==> src/rtl/vga_frame_capture_pkg.sv <==
// rtl/vga_frame_capture_pkg.sv - capture state type and VGA raster constants
package vga_capture_pkg;
    typedef enum logic [1:0] {IDLE, WAIT_VS, CAPTURE, DONE} capture_state_t;

    localparam int H_ACTIVE = 640;
    localparam int V_ACTIVE = 480;
    localparam int ADDR_W   = 19;
    localparam int H_TOTAL  = 800;
    localparam int V_TOTAL  = 525;
endpackage

==> src/rtl/vga_frame_capture_if.sv <==
// rtl/vga_frame_capture_if.sv - framebuffer write port
interface vga_frame_capture_if #(
    parameter int ADDR_W = 19
);
    logic              wr_en;
    logic [ADDR_W-1:0] wr_addr;
    logic [7:0]        wr_data;

    modport master (output wr_en, wr_addr, wr_data);
    modport slave  (input  wr_en, wr_addr, wr_data);
endinterface

==> src/rtl/capture_addr_gen.sv <==
// rtl/capture_addr_gen.sv - raster x/y counters and incremental framebuffer address; crop window under `VGA_CAPTURE_CROP_EN
module capture_addr_gen #(
    parameter int H_ACTIVE = 640,
    parameter int V_ACTIVE = 480,
    parameter int ADDR_W   = 19
) (
    input  logic              clk,
    input  logic              resetn,
    input  logic              clear,
    input  logic              de,
    input  logic              de_fall,
    input  logic              vs_fall,
    input  logic [15:0]       dimensiones,
    output logic              pix_ok,
    output logic              overflow,
    output logic              line_short,
    output logic              frame_end,
    output logic [ADDR_W-1:0] pix_addr
);
    localparam int XW = $clog2(H_ACTIVE + 1);
    localparam int YW = $clog2(V_ACTIVE + 1);

    logic [XW-1:0]     x;
    logic [YW-1:0]     y;
    logic [ADDR_W-1:0] line_base;
    logic [ADDR_W-1:0] line_step;
    logic              in_window;
    logic              x_full;

`ifdef VGA_CAPTURE_CROP_EN
    logic [7:0] crop_w;
    logic [7:0] crop_h;

    // Window size is frozen at each frame start so a mid-frame change cannot tear the layout.
    always_ff @(posedge clk) begin
        if (!resetn) begin
            crop_w <= '0;
            crop_h <= '0;
        end else if (vs_fall) begin
            crop_w <= dimensiones[15:8];
            crop_h <= dimensiones[7:0];
        end
    end

    assign in_window = (32'(x) < 32'(crop_w)) && (32'(y) < 32'(crop_h));
    assign line_step = ADDR_W'(crop_w);
`else
    logic unused_dims;
    assign unused_dims = ^{vs_fall, dimensiones};
    assign in_window   = 1'b1;
    assign line_step   = ADDR_W'(H_ACTIVE);
`endif

    assign x_full     = (x == XW'(H_ACTIVE));
    assign pix_ok     = de && !x_full && in_window;
    assign overflow   = de && x_full;
    assign line_short = de_fall && !x_full;
    assign frame_end  = de_fall && (y == YW'(V_ACTIVE - 1));
    assign pix_addr   = line_base + ADDR_W'(x);

    // line_base tracks y*step by accumulation, so short lines still realign the next row.
    always_ff @(posedge clk) begin
        if (!resetn || clear) begin
            x         <= '0;
            y         <= '0;
            line_base <= '0;
        end else if (de_fall) begin
            x         <= '0;
            y         <= y + YW'(1);
            line_base <= line_base + line_step;
        end else if (de && !x_full) begin
            x <= x + XW'(1);
        end
    end
endmodule

==> src/rtl/vga_frame_capture.sv <==
// rtl/vga_frame_capture.sv - VGA receive side: grabs one grayscale frame into a framebuffer; crop under `VGA_CAPTURE_CROP_EN
module vga_frame_capture #(
    parameter int H_ACTIVE = vga_capture_pkg::H_ACTIVE,
    parameter int V_ACTIVE = vga_capture_pkg::V_ACTIVE,
    parameter int ADDR_W   = vga_capture_pkg::ADDR_W
) (
    input  logic                vgaclk,
    input  logic                reset,
    input  logic                horizontal_sync,
    input  logic                vertical_sync,
    input  logic                vga_blank,
    input  logic [7:0]          pixel_in,
    input  logic                arm,
    input  logic                continuo,
    input  logic [15:0]         dimensiones,
    vga_frame_capture_if.master wr,
    output logic                busy,
    output logic                frame_done,
    output logic                frame_err
);
    import vga_capture_pkg::*;

    capture_state_t    state;
    logic              s1_hs, s1_vs, s1_de, s2_vs, s2_de;
    logic [7:0]        s1_pixel;
    logic              vs_fall, de_fall;
    logic              pix_ok, overflow, line_short, frame_end;
    logic [ADDR_W-1:0] pix_addr;

    always_ff @(posedge vgaclk) begin
        if (!reset) begin
            {s1_hs, s1_vs, s1_de, s2_vs, s2_de} <= '0;
            s1_pixel <= '0;
        end else begin
            s1_hs    <= horizontal_sync;
            s1_vs    <= vertical_sync;
            s1_de    <= vga_blank;
            s1_pixel <= pixel_in;
            s2_vs    <= s1_vs;
            s2_de    <= s1_de;
        end
    end

    assign vs_fall = s2_vs & ~s1_vs;
    assign de_fall = s2_de & ~s1_de;

    capture_addr_gen #(
        .H_ACTIVE(H_ACTIVE),
        .V_ACTIVE(V_ACTIVE),
        .ADDR_W  (ADDR_W)
    ) u_addr_gen (
        .clk        (vgaclk),
        .resetn     (reset),
        .clear      ((state != CAPTURE) || vs_fall),
        .de         (s1_de),
        .de_fall    (de_fall),
        .vs_fall    (vs_fall),
        .dimensiones(dimensiones),
        .pix_ok     (pix_ok),
        .overflow   (overflow),
        .line_short (line_short),
        .frame_end  (frame_end),
        .pix_addr   (pix_addr)
    );

    always_ff @(posedge vgaclk) begin
        if (!reset) begin
            state      <= IDLE;
            wr.wr_en   <= 1'b0;
            wr.wr_addr <= '0;
            wr.wr_data <= '0;
            busy       <= 1'b0;
            frame_done <= 1'b0;
            frame_err  <= 1'b0;
        end else begin
            wr.wr_en   <= 1'b0;
            frame_done <= 1'b0;
            case (state)
                IDLE: begin
                    if (arm) begin
                        state     <= WAIT_VS;
                        busy      <= 1'b1;
                        frame_err <= 1'b0;
                    end
                end
                WAIT_VS: begin
                    if (vs_fall) state <= CAPTURE;
                end
                CAPTURE: begin
                    if (pix_ok) begin
                        wr.wr_en   <= 1'b1;
                        wr.wr_addr <= pix_addr;
                        wr.wr_data <= s1_pixel;
                    end
                    if (overflow || line_short || (s1_de && !s1_hs) || vs_fall)
                        frame_err <= 1'b1;
                    // A premature vsync restarts the frame instead of finishing it.
                    if (!vs_fall && frame_end) begin
                        state      <= DONE;
                        busy       <= 1'b0;
                        frame_done <= 1'b1;
                    end
                end
                DONE: begin
                    if (arm || continuo) begin
                        state <= WAIT_VS;
                        busy  <= 1'b1;
                        if (arm) frame_err <= 1'b0;
                    end else begin
                        state <= IDLE;
                    end
                end
                default: state <= IDLE;
            endcase
        end
    end
endmodule

==> src/flat_wrapper.sv <==
// flat-port wrapper written by rule: the top's interface ports become plain ports
module vga_frame_capture_flat import vga_capture_pkg::*;
#(
    parameter int H_ACTIVE = vga_capture_pkg::H_ACTIVE,
    parameter int V_ACTIVE = vga_capture_pkg::V_ACTIVE,
    parameter int ADDR_W   = vga_capture_pkg::ADDR_W
)
  (vgaclk, reset, horizontal_sync, vertical_sync, vga_blank, pixel_in, arm, continuo, dimensiones, busy, frame_done, frame_err, wr_wr_en, wr_wr_addr, wr_wr_data);
  vga_frame_capture_if #(.ADDR_W(ADDR_W)) wr_i ();
  input  logic vgaclk;
  input  logic reset;
  input  logic horizontal_sync;
  input  logic vertical_sync;
  input  logic vga_blank;
  input  logic [7:0] pixel_in;
  input  logic arm;
  input  logic continuo;
  input  logic [15:0] dimensiones;
  output logic busy;
  output logic frame_done;
  output logic frame_err;
  output wire logic [$bits(wr_i.wr_en)-1:0] wr_wr_en;
  output wire logic [$bits(wr_i.wr_addr)-1:0] wr_wr_addr;
  output wire logic [$bits(wr_i.wr_data)-1:0] wr_wr_data;
  assign wr_wr_en = wr_i.wr_en;
  assign wr_wr_addr = wr_i.wr_addr;
  assign wr_wr_data = wr_i.wr_data;
  vga_frame_capture #(.H_ACTIVE(H_ACTIVE), .V_ACTIVE(V_ACTIVE), .ADDR_W(ADDR_W)) u_core (.vgaclk(vgaclk), .reset(reset), .horizontal_sync(horizontal_sync), .vertical_sync(vertical_sync), .vga_blank(vga_blank), .pixel_in(pixel_in), .arm(arm), .continuo(continuo), .dimensiones(dimensiones), .wr(wr_i), .busy(busy), .frame_done(frame_done), .frame_err(frame_err));
endmodule
==> config.mk <==
export PLATFORM = ihp-sg13g2
export DESIGN_NAME = vga_frame_capture_flat
export DESIGN_NICKNAME = d
export VERILOG_FILES = /design/src/rtl/vga_frame_capture_pkg.sv /design/src/rtl/vga_frame_capture_if.sv /design/src/rtl/capture_addr_gen.sv /design/src/rtl/vga_frame_capture.sv /design/src/flat_wrapper.sv
export SDC_FILE = /design/constraint.sdc
export NUM_CORES = 1
export LEC_CHECK = 0
export ABC_AREA = 0
export ABC_CLOCK_PERIOD_IN_PS = 3500
export BUFFER_PORTS_ARGS = -buffer_cell sg13g2_buf_2
export CAP_MARGIN = 20
export CORE_ASPECT_RATIO = 0.6
export CORE_MARGIN = 20
export CORE_UTILIZATION = 60
export CTS_BUF_LIST = sg13g2_buf_16
export CTS_CLUSTER_DIAMETER = 40
export DETAILED_ROUTE_END_ITERATION = 6
export PLACE_DENSITY_LB_ADDON = 0.08
export SYNTH_ARGS = -nofsm -noshare
export SYNTH_HDL_FRONTEND = slang
export SYNTH_SLANG_ARGS = --single-unit
==> constraint.sdc <==
create_clock -name vgaclk -period 3.5 [get_ports vgaclk]
set_input_delay 0.175 -clock vgaclk [delete_from_list [all_inputs] [get_ports vgaclk]]
set_output_delay 0.175 -clock vgaclk [all_outputs]
set_load 0.05 [all_outputs]
* Word level (Yosys, flattened, before mapping) *
Cells that the tools add are included.

word-level totals
  register bits = 84
  bits of input ports = 31
  output and inout port bits = 31
  logic and storage cells = 74

operators by class
  add/subtract/negate cells = 4
  eq/ne operators = 11
  muxes and demuxes = 15
  bitwise logic cells = 4
  reduce and logical (&&, ||, !) cells = 24

operators with widths
  kind                    count
  $add 19x10->19          1
  $add 19x10->19 const B  1
  $add 10x1->10 const B   1
  $eq 10x10->1 const B    1
  $add 9x1->9 const B     1
  $eq 9x9->1 const B      1
  $mux 1                  9
  $ne 2x1->1 const B      4
  $pmux 2 s4              1
  $logic_and 1x1->1       6
  $logic_or 1x1->1        6
  $mux 2                  3
  $pmux 1 s3              2
  $reduce_and 3->1        2
  $eq 2x2->1 const B      2
  $logic_not 1->1         4
  $ne 2x2->1 const B      2
  $reduce_and 2->1        2
  $reduce_and 4->1        1
  $reduce_bool 3->1       1
  $and 1x1->1             2
  $eq 2x1->1 const B      1
  $logic_not 2->1         1
  $not 1->1               2
  $reduce_or 2->1         1

* Logic depth before layout (Yosys ltp) *
Gate-level depths: netlist (run 1).

  depth in word-level cells = 8
  depth in mapped cells = 7
  depth with buffers taken out = 5

* By module *
A second synthesis (run 1) with hierarchy kept.

second synthesis, totals
  cell total of the unflattened synthesis = 386
  area, all modules = 6878.3 um^2

modules (own cells, without submodules)
  module             instances  cells each  area an instance (um^2)  seq. area each (um^2)
  vga_frame_capture  1          187         3675.9                   2253.5
  capture_addr_gen   1          199         3202.4                   1518.7

* Worst setup path after synthesis (run 1) *
OpenSTA, ideal clock, no wires.

  path type = flip-flop to flip-flop
  start = reg u_core.s1_de
  end = reg u_core.busy
  library setup time = 0.119 ns
  arrival time = 0.992 ns
  required time = 3.381 ns
  setup slack = 2.388 ns
  stages on the path, launching flop included = 8
  buffers on the path = 2
  clock period less this slack = 1.112 ns
  path through = dfrbpq_1 buf_8 nor2b_2 and4_1 buf_8 nand3_1 or3_1 nor2b_1

on the way
  cells in the longest elaborated chain, start to end = 6

ends and longest elaborated chain
  element                     line                      text
  start, declared             vga_frame_capture.sv:24   logic s1_hs, s1_vs, s1_de, s2_vs, s2_de;
  start signal, assigned      vga_frame_capture.sv:37   s1_de <= vga_blank;
  $not 1->1                   vga_frame_capture.sv:45   assign de_fall = s2_de & ~s1_de;
  $and 1x1->1                 vga_frame_capture.sv:45
  $logic_and 1x1->1           capture_addr_gen.sv:58    assign frame_end = de_fall && (y == YW'(V_ACTIVE - 1));
  $logic_and 1x1->1           vga_frame_capture.sv:98   if (!vs_fall && frame_end) begin
  $ne 2x1->1 (no line)        -
  $reduce_and 4->1 (no line)  -
  end signal, assigned        vga_frame_capture.sv:82   busy <= 1'b1;
  end signal, assigned        vga_frame_capture.sv:100  busy <= 1'b0;
  end signal, assigned        vga_frame_capture.sv:107  busy <= 1'b1;
  end, declared               vga_frame_capture.sv:17   output logic busy,

No other way between the ends.
A chain may end at the register's enable or synchronous reset.

* Worst setup path in the final report (run 1) *
  start = reg u_core.u_addr_gen.x[0]
  end = reg u_core.wr.wr_addr[11] (netlist name)

on the way
  cells in the longest elaborated chain, start to end = 4
  elaborated cells on any way between the ends = 5
  those cells by class = add/sub (1); eq/ne (1); reduce/logical (3)

ends and longest elaborated chain
  element                                                                 line                    text
  start, declared                                                         capture_addr_gen.sv:23  logic [XW-1:0] x;
  start signal, assigned                                                  capture_addr_gen.sv:72  x <= x + XW'(1);
  parallel branches: the longest is 4 deep, another holds $add 19x10->19  -

Several ways; the timed one is not identified.

==> results.toml, run 1 <==
[die]
dieWidth_um = 174.3
num_rows = 20
die_area_sq_um = 21020
tapCellCount = 0
initial_utilization_pct = 64.14
pin_count = 62
fp.dieH_um = 120.6
core_area_sq_um = 10120

[worst_hold_path]
hold_path_class = "input port to flop"
worstHoldStart = "pixel_in[5]"

[clock_tree]
cts_tree = "built"
hold_buffers = 0
post-cts-setup-buffers = 0
clk_pin_slew_ns = 0.02
cts.sinks = 77
cts_resized = 0
insertion_delay_ns = 0.21
cts_buffer_depth = 2
clockRootBuffer = "buf_16"
cts_buffers = 17
cts_max_level = 4

[route]
drc_errors = 0
drt_first_pass_iters = 4
via_per_inst = 5.238
num_vias = 2598
drtIter0Drc = 95
wl_per_cell_um = 21.09
wl_um = 10460
final_antenna_net_count = 0

[synthesis]
synth_cell_types = 32
synthFlopType = "dfrbpq_1"
synth.cell_area_sq_um = 6494
postSynthAreaPerCell_sq_um = 18.45
ys_seq_area_share_pct = 58.09
synth_top_area_share_pct = 58.09
synthCells = 352
synth_area_leaders = "dfrbpq_1 58%, xor2_1 5.8%, nor2_1 4.4%, a21oi_1 4.2%, nand2_1 3.9%"
synth-seq-cells = 77
synth.largest_area_cell = "dfrbpq_1"
yosysWarnings = 1

[cells_and_area]
drive_above_1_share_pct = 13.91
fin_util_pct = 80.97
areaGrowthSynthToFinish_pct = 26.24
num-nets-final = 526
insertedDiodeCount = 0
final_area_sq_um = 8197

[worst_setup_path]
crit_start = "u_core.u_addr_gen.x[0]$_SDFFE_PP0P_"
reg2reg_from = "u_core.u_addr_gen.x[0]$_SDFFE_PP0P_"
startpoint_type = "flop"
arrival_ns = 1.85
crit_fanout = 7
worstPathRequired_ns = 3.58
crit_type = "flop to flop"
cp-end-kind = "flop"

[placed_design]
place_area_sq_um = 7410
globalplace.congestion = 0.4705
io_buffers = 45
hpwl_um = 7622

[sta]
slew_headroom_pct = 83.77
period_share_pct = 50.30
finalSetupViolCount = 0
holdWs_ns = 0.1181
worst_slew_pin_slew_ns = 0.4070
max_freq_mhz = 568.0
drv_slew = 0
skew_ns = 0.008450
fanout_violations = 1
final-hold-violation-count = 0
fin_crit_ns = 1.760
rsz0062_at_grt = "false"
finalSetupTns_ns = 0

[global_routing]
grt_max_degree = 17
grt_use_total_pct = 7.033
grt_pass1_wl_um = 16880
grt_pass1_vias = 2759
antenna_found_initial = 0
grt_overflow = 0

[pwr]
cellPowerDensity_nw_per_um2 = 271.8
ir_drop_mv = 3.160
leakage_uw = 0.1693
finalPower_uw = 2228

[status]
outcome = "complete, but fails checks"
violations = "max-fanout violations"

[flow_run]
maxCapViolations = 0
area by class of cell:
cell class | count | area [sq um]
Clock buffer | 17 | 771.1
Multi-Input combinational cell | 251 | 2491
Fill cell | 417 | 1927
Sequential cell | 77 | 3772
Inverter | 5 | 27.22
Timing Repair Buffer | 66 | 560.7
Clock inverter | 3 | 16.33
Tie cell | 77 | 558.8
where the power goes:
group / total (uW) / internal [uW] / switching [uW]
clock network: 982 / 702 / 280
logic: 39.4 / 12.9 / 26.5
registers: 1210 / 1200 / 2.80
worst paths after layout:
| check | endpoint | slack (ns) | cells after the start |
|---|---|---|---|
| max reg2reg | u_core.wr.wr_addr[11]$_SDFFE_PN0P_ | 1.74 | 9 |
| min reg2reg | u_core.s2_vs$_SDFF_PN0_ | 0.27 | 1 |
| min | u_core.s1_pixel[5]$_SDFF_PN0_ | 0.12 | 2 |
| max | u_core.wr.wr_addr[11]$_SDFFE_PN0P_ | 1.74 | 9 |
critical path, stage by stage, from the launching register on:
cell      delay, ns
dfrbpq_1       0.23
nor4_2         0.15
nand4_1        0.29
and3_1         0.24
buf_1          0.14
buf_1          0.13
buf_1          0.13
buf_1          0.14
o21ai_1        0.13
a21oi_1        0.05
state kept, by name, indices dropped and copies added (netlist names):
signal	flops
u_core.wr.wr_addr	19
u_core.u_addr_gen.line_base	12
u_core.u_addr_gen.x	10
u_core.u_addr_gen.y	9
u_core.s1_pixel	8
u_core.wr.wr_data	8
u_core.state	2
u_core.busy	1
u_core.frame_done	1
u_core.frame_err	1
u_core.s1_de	1
u_core.s1_hs	1
u_core.s1_vs	1
u_core.s2_de	1
u_core.s2_vs	1
u_core.wr.wr_en	1
metal layers:
| layer | wire length [um] | GRT usage [%] |
|---|---|---|
| Metal2 | 5964 | 18.76 |
| Metal3 | 4318 | 10.55 |
| Metal4 | 172 | 0 |
| Metal5 | 7 | 0 |
synth_stat cells (2+ instances only):
master	count
nand3_1	11
xor2_1	26
buf_4	4
buf_8	2
nor2b_1	5
or2_1	2
and3_2	2
nand3b_1	2
dfrbpq_1	77
and3_1	3
o21ai_1	14
nand2_1	35
nor4_2	2
inv_1	5
nor2_1	39
a21oi_1	30
nand4_1	9
xnor2_1	17
buf_1	10
buf_2	2
and4_1	3
and2_1	21
nand2b_1	22
layout by cell type (no fill, tap or decap), types with 14 or more instances in the layout:
cell / netlist / final
nand2_1: 35 / 35
tiehi: 1 / 77
and2_1: 21 / 21
buf_1: 10 / 21
nand2b_1: 22 / 22
xnor2_1: 17 / 17
buf_16: 0 / 17
nor2_1: 39 / 39
a21oi_1: 30 / 30
o21ai_1: 14 / 14
dfrbpq_1: 77 / 77
xor2_1: 26 / 26
buf_2: 2 / 45
per-stage QoR:
stage / setup WS [ns] / instances
floorplan: 2.388 / 428
global placement: 1.838 / 476
detailed placement: 1.764 / 476
CTS: 1.735 / 496
global route: 1.568 / 496
finish: 1.740 / 496
kinds of logic (layout without fill, tap and decap cells):
family                    count (synthesis)  count (layout)  synth area share, %
and+or+nand+nor                         161             161                22.02
DFF                                      77              77                58.09
AOI/OAI and AO/OA                        47              47                6.733
xor gates and xnor gates                 43              43                9.612
buffers and inverters                    23              91                3.437
other                                     1              77               0.1118
Power figures use the tool's default switching activity.
==> run 2: changes to the inputs <==
ABC_CLOCK_PERIOD_IN_PS = 1600   (was 3500)
CORE_UTILIZATION = 51   (was 60)
clock period = 1.6 ns   (was 3.5 ns; I/O delays follow)
==> results.toml, run 2 (synthesized netlist as in run 1, its figures left out) <==
[status]
outcome = "complete, but fails checks"
violations = "max-fanout violations"

[sta]
period_share_pct = 81.50
finalSetupTns_ns = 0
rsz0062_at_grt = "false"
max_freq_mhz = 766.9
finalSetupViolCount = 0
fin_crit_ns = 1.304
drv_slew = 0
setup_slack_ns = 0.2960
final-hold-violation-count = 0
skew_ns = 0.007838
worst_slew_pin_slew_ns = 0.2749
fanout_violations = 1
slew_headroom_pct = 89.04

[route]
num_vias = 2582
drc_errors = 0
drtIter0Drc = 81
wl_metal3_um = 4760
final_antenna_net_count = 0
drt_first_pass_iters = 4
wl_metal4_um = 131
drt-metal2-wl_um = 5233
wl_um = 10130
via_per_inst = 5.133
wl_per_cell_um = 20.13

[pwr]
leakage_uw = 0.2896
cellPowerDensity_nw_per_um2 = 588.5
ir_drop_mv = 17.06

[cells_and_area]
largest_register_ffs = 19
areaGrowthSynthToFinish_pct = 27.72
layout_common_cells = "77 x dfrbpq_1, 77 x tiehi, 46 x buf_2, 39 x nor2_1, 35 x nand2_1"
fillers = 565
reg_top3 = "u_core.wr.wr_addr: 19 flops, u_core.u_addr_gen.line_base: 12 flops, u_core.u_addr_gen.x: 10 flops"
fin_util_pct = 68.57
insertedDiodeCount = 0
num-nets-final = 533
drive_above_1_share_pct = 14.12
regMostFlops = "u_core.wr.wr_addr"

[clock_tree]
insertion_delay_ns = 0.21
clockRootBuffer = "buf_16"
cts.sinks = 77
cts_buffers = 17
cts_resized = 0
clk_pin_slew_ns = 0.02
cts_max_level = 4
cts_buffer_depth = 2
cts_tree = "built"

[die]
dieWidth_um = 185.7
core_area_sq_um = 12090
pin_count = 62
fp.dieH_um = 127.4
initial_utilization_pct = 53.69
num_rows = 22
die_area_sq_um = 23660
tapCellCount = 0

[worst_setup_path]
crit_fanout = 8
arrival_ns = 1.39
startpoint_type = "flop"
rr_worst_depth = 6
path_cells = "a22oi_1, o21ai_1, buf_1, nand4_1, xor2_1, a21oi_1"
worstPathRequired_ns = 1.68
slowest_stage = "dfrbpq_1"
slowest_delay_ns = 0.27
cp-end-kind = "flop"
crit_type = "flop to flop"

[global_routing]
grt_overflow = 0
antenna_found_initial = 0
grt_max_degree = 17
grt_pass1_wl_um = 16350
grt_use_total_pct = 6.184
grt_pass1_vias = 2744

[placed_design]
hpwl_um = 7493
io_buffers = 45
globalplace.congestion = 0.5117
dp_slack_ns = 0.3031

[flow_run]
maxCapViolations = 0

[worst_hold_path]
holdPathStages = 2
hold_path_class = "input port to flop"
[run 2: path summary, 6_finish.rpt]
kind,to,slack [ns],start
worst max-delay path,u_core.wr.wr_addr[15]$_SDFFE_PN0P_,0.30,u_core.u_addr_gen.line_base[7]$_SDFFE_PP0P_
worst max register to register,u_core.wr.wr_addr[15]$_SDFFE_PN0P_,0.30,u_core.u_addr_gen.line_base[7]$_SDFFE_PP0P_
worst min register to register,u_core.s2_vs$_SDFF_PN0_,0.27,u_core.s1_vs$_SDFF_PN0_
worst min-delay path,u_core.s1_vs$_SDFF_PN0_,0.02,vertical_sync
[run 2: layout make-up]
class	count	area, sq um	share of cell area, %
repair buffers	73	656.8	7.919
inverters	5	27.22	0.3282
tie cells	77	558.8	6.738
clock buffers	17	771.1	9.298
multi-input cells	251	2491	30.04
flip-flops and latches	77	3772	45.48
clock inverters	3	16.33	0.1969
[run 2: per-layer routing]
layer / part of all wire, % / track usage (%)
Metal5: 0 / 0
Metal4: 1.3 / 0
Metal2: 52 / 14.89
Metal3: 47 / 10.37
[run 2: repair_timing]
action | 4_1_cts | 5_1_grt
setup buffers | 0 | 0
hold buffers | 0 | 3
hold endpoints to repair | 0 | 3
[run 2: metrics by stage]
step | total power (uW) | cell area, sq um | hold WS (ns) | cells
after floorplan | 2716 | 7045 | 0.1713 | 428
after global placement | 2740 | 7457 | 0.2350 | 480
after detailed placement | 2741 | 7457 | 0.2354 | 480
after CTS | 4913 | 8245 | 0.0005778 | 500
after global routing | 5001 | 8294 | 0.001165 | 503
final | 4881 | 8294 | 0.02154 | 503
[run 2: power by group]
| group | switching, uW | total [uW] | internal, uW |
|---|---|---|---|
| Clock | 617 | 2150 | 1540 |
| Combinational | 57.1 | 89.5 | 32.3 |
| Sequential | 6.53 | 2640 | 2630 |
| Total | 681 | 4880 | 4200 |
[run 2: critical path: cells and delay by family (launching register included)]
family          cells  cell delay, ns
flops               1            0.27
simple gates        1            0.19
compound gates      3            0.39
buf+inv             1            0.19
xor+xnor            1            0.13
==> run 3: changes to the inputs <==
ABC_CLOCK_PERIOD_IN_PS = 1200   (was 1600)
CORE_UTILIZATION = 56   (was 51)
clock period = 1.2 ns   (was 1.6 ns; I/O delays follow)
==> results.toml, run 3 (synthesized netlist as in run 1, its figures left out) <==
[status]
outcome = "complete, but fails checks"
violations = "max-fanout violations"

[die]
core_area_sq_um = 11010
dieWidth_um = 179.0
initial_utilization_pct = 58.97
num_rows = 21
die_area_sq_um = 22090
tapCellCount = 0
fp.dieH_um = 123.4
pin_count = 62

[placed_design]
hpwl_um = 8042
io_buffers = 45
dp.cells = 496
place_area_sq_um = 7591
globalplace.congestion = 0.5164

[cells_and_area]
areaGrowthSynthToFinish_pct = 33.36
largest_register_ffs = 19
stdcell_count = 531
final_common_cell = "tiehi"
num-nets-final = 561
regMostFlops = "u_core.wr.wr_addr"
layout_common_cells = "77 x tiehi, 72 x dfrbpq_1, 54 x buf_2, 39 x nor2_1, 35 x nand2_1"
insertedDiodeCount = 0
fillers = 455
drive_above_1_share_pct = 17.33
reg_top3 = "u_core.wr.wr_addr: 19 flops, u_core.u_addr_gen.line_base: 12 flops, u_core.u_addr_gen.x: 10 flops"
final_area_sq_um = 8660
fin_util_pct = 78.65

[route]
drt_first_pass_iters = 5
via_per_inst = 5.105
wl_per_cell_um = 20.53
drt-metal2-wl_um = 5820
drtIter0Drc = 69
final_antenna_net_count = 0
wl_metal4_um = 122
num_vias = 2711
wl_metal3_um = 4940
wl_um = 10900
drc_errors = 0

[sta]
skew_ns = 0.01665
final-hold-violation-count = 0
max_freq_mhz = 873.6
fanout_violations = 1
worst_slew_pin_slew_ns = 0.2338
drv_slew = 0
rsz0062_at_grt = "true"
fin_crit_ns = 1.145
finalSetupViolCount = 0
slew_headroom_pct = 90.67
period_share_pct = 95.40

[clock_tree]
cts_tree = "built"
cts_buffers = 17
clk_pin_slew_ns = 0.02
cts.sinks = 77
clockRootBuffer = "buf_16"
cts_buffer_depth = 2
cts_max_level = 4
insertion_delay_ns = 0.22

[worst_setup_path]
cp-end-kind = "flop"
startpoint_type = "flop"
worstPathRequired_ns = 1.28
crit_fanout = 8
crit_type = "flop to flop"
arrival_ns = 1.23
rrSetupSlack_ns = 0.06

[pwr]
ir_drop_mv = 7.929
leakage_uw = 0.2056
cellPowerDensity_nw_per_um2 = 752.9

[global_routing]
grt_pass1_vias = 2846
grt_overflow = 0
antenna_found_initial = 0
grt_pass1_wl_um = 17430
grt_use_total_pct = 6.992
grt_max_degree = 17

[worst_hold_path]
hold_path_class = "input port to flop"

[flow_run]
maxCapViolations = 0
==> run 3: cell types whose count changed in the layout (fill, tap and decap cells not counted) <==
cell / delta
buf_4: +4
dfrbpq_1: -5
a21oi_2: +1
dfrbpq_2: +5
and3_1: -1
and3_2: +1
a21oi_1: -1
nor2b_2: +1
buf_16: +1
nor2b_1: -1
dlygate4sd3_1: +7
buf_1: +8
buf_2: +8
==> run 3: area by class of cell <==
| type | count | area [sq um] | share of cell area, % |
|---|---|---|---|
| Clock buffer | 17 | 771.1 | 8.904 |
| Clock inverter | 3 | 16.33 | 0.1886 |
| Inverter | 5 | 27.22 | 0.3143 |
| Multi-Input combinational cell | 251 | 2500 | 28.87 |
| Sequential cell | 77 | 3781 | 43.66 |
| Tie cell | 77 | 558.8 | 6.453 |
| Timing Repair Buffer | 101 | 1005 | 11.61 |
==> run 3: worst paths after layout <==
path,depth (start not counted),startpoint,endpoint
worst max-delay path,7,u_core.u_addr_gen.x[1]$_SDFFE_PP0P_,u_core.wr.wr_addr[11]$_SDFFE_PN0P_
worst min-delay path,2,vga_blank,u_core.s1_de$_SDFF_PN0_
worst max register to register,7,u_core.u_addr_gen.x[1]$_SDFFE_PP0P_,u_core.wr.wr_addr[11]$_SDFFE_PN0P_
worst min register to register,2,u_core.s1_pixel[6]$_SDFF_PN0_,u_core.wr.wr_data[6]$_SDFFE_PN0P_
==> run 3: metal layers <==
metal	share of wire, %	up-vias	global-route usage (%)
Metal3	45	35	11.85
Metal2	53	1174	16.57
Metal4	1.1	4	0
Metal5	0.15	-	0
Metal1	-	1498	-
==> run 3: critical path: stages, from the launching register on <==
cell      delay [ns]
dfrbpq_1        0.18
nor4_2          0.15
nand4_1         0.15
and3_2          0.15
buf_8           0.09
buf_16          0.08
o21ai_1         0.14
a21oi_1         0.06
==> run 3: report_power, final <==
| group | internal [uW] | total (uW) | switching [uW] |
|---|---|---|---|
| sequential | 3510 | 3520 | 9.62 |
| clock | 2050 | 2860 | 814 |
| combinational | 58.3 | 139 | 80.9 |
==> run 3: repair_timing <==
action | CTS | global route
hold buffers | 10 | 0
hold endpoints to repair | 10 | 0
setup endpoints to repair | 2 | 30
resized for setup | 4 | 16
pin swaps | 1 | 11
setup buffers | 0 | 5
==> run 3: per-stage QoR <==
stage	hold WS (ns)	power, uW	worst slack (ns)	setup TNS, ns
CTS	0.01756	6555	0.02168	0
global placement	0.2153	3656	0.05744	0
detailed placement	0.2156	3657	-0.01120	-0.01120
global route	0.01483	6679	-0.08723	-0.4119
finish	0.02336	6520	0.05525	0
floorplan	0.1513	3622	0.08841	0
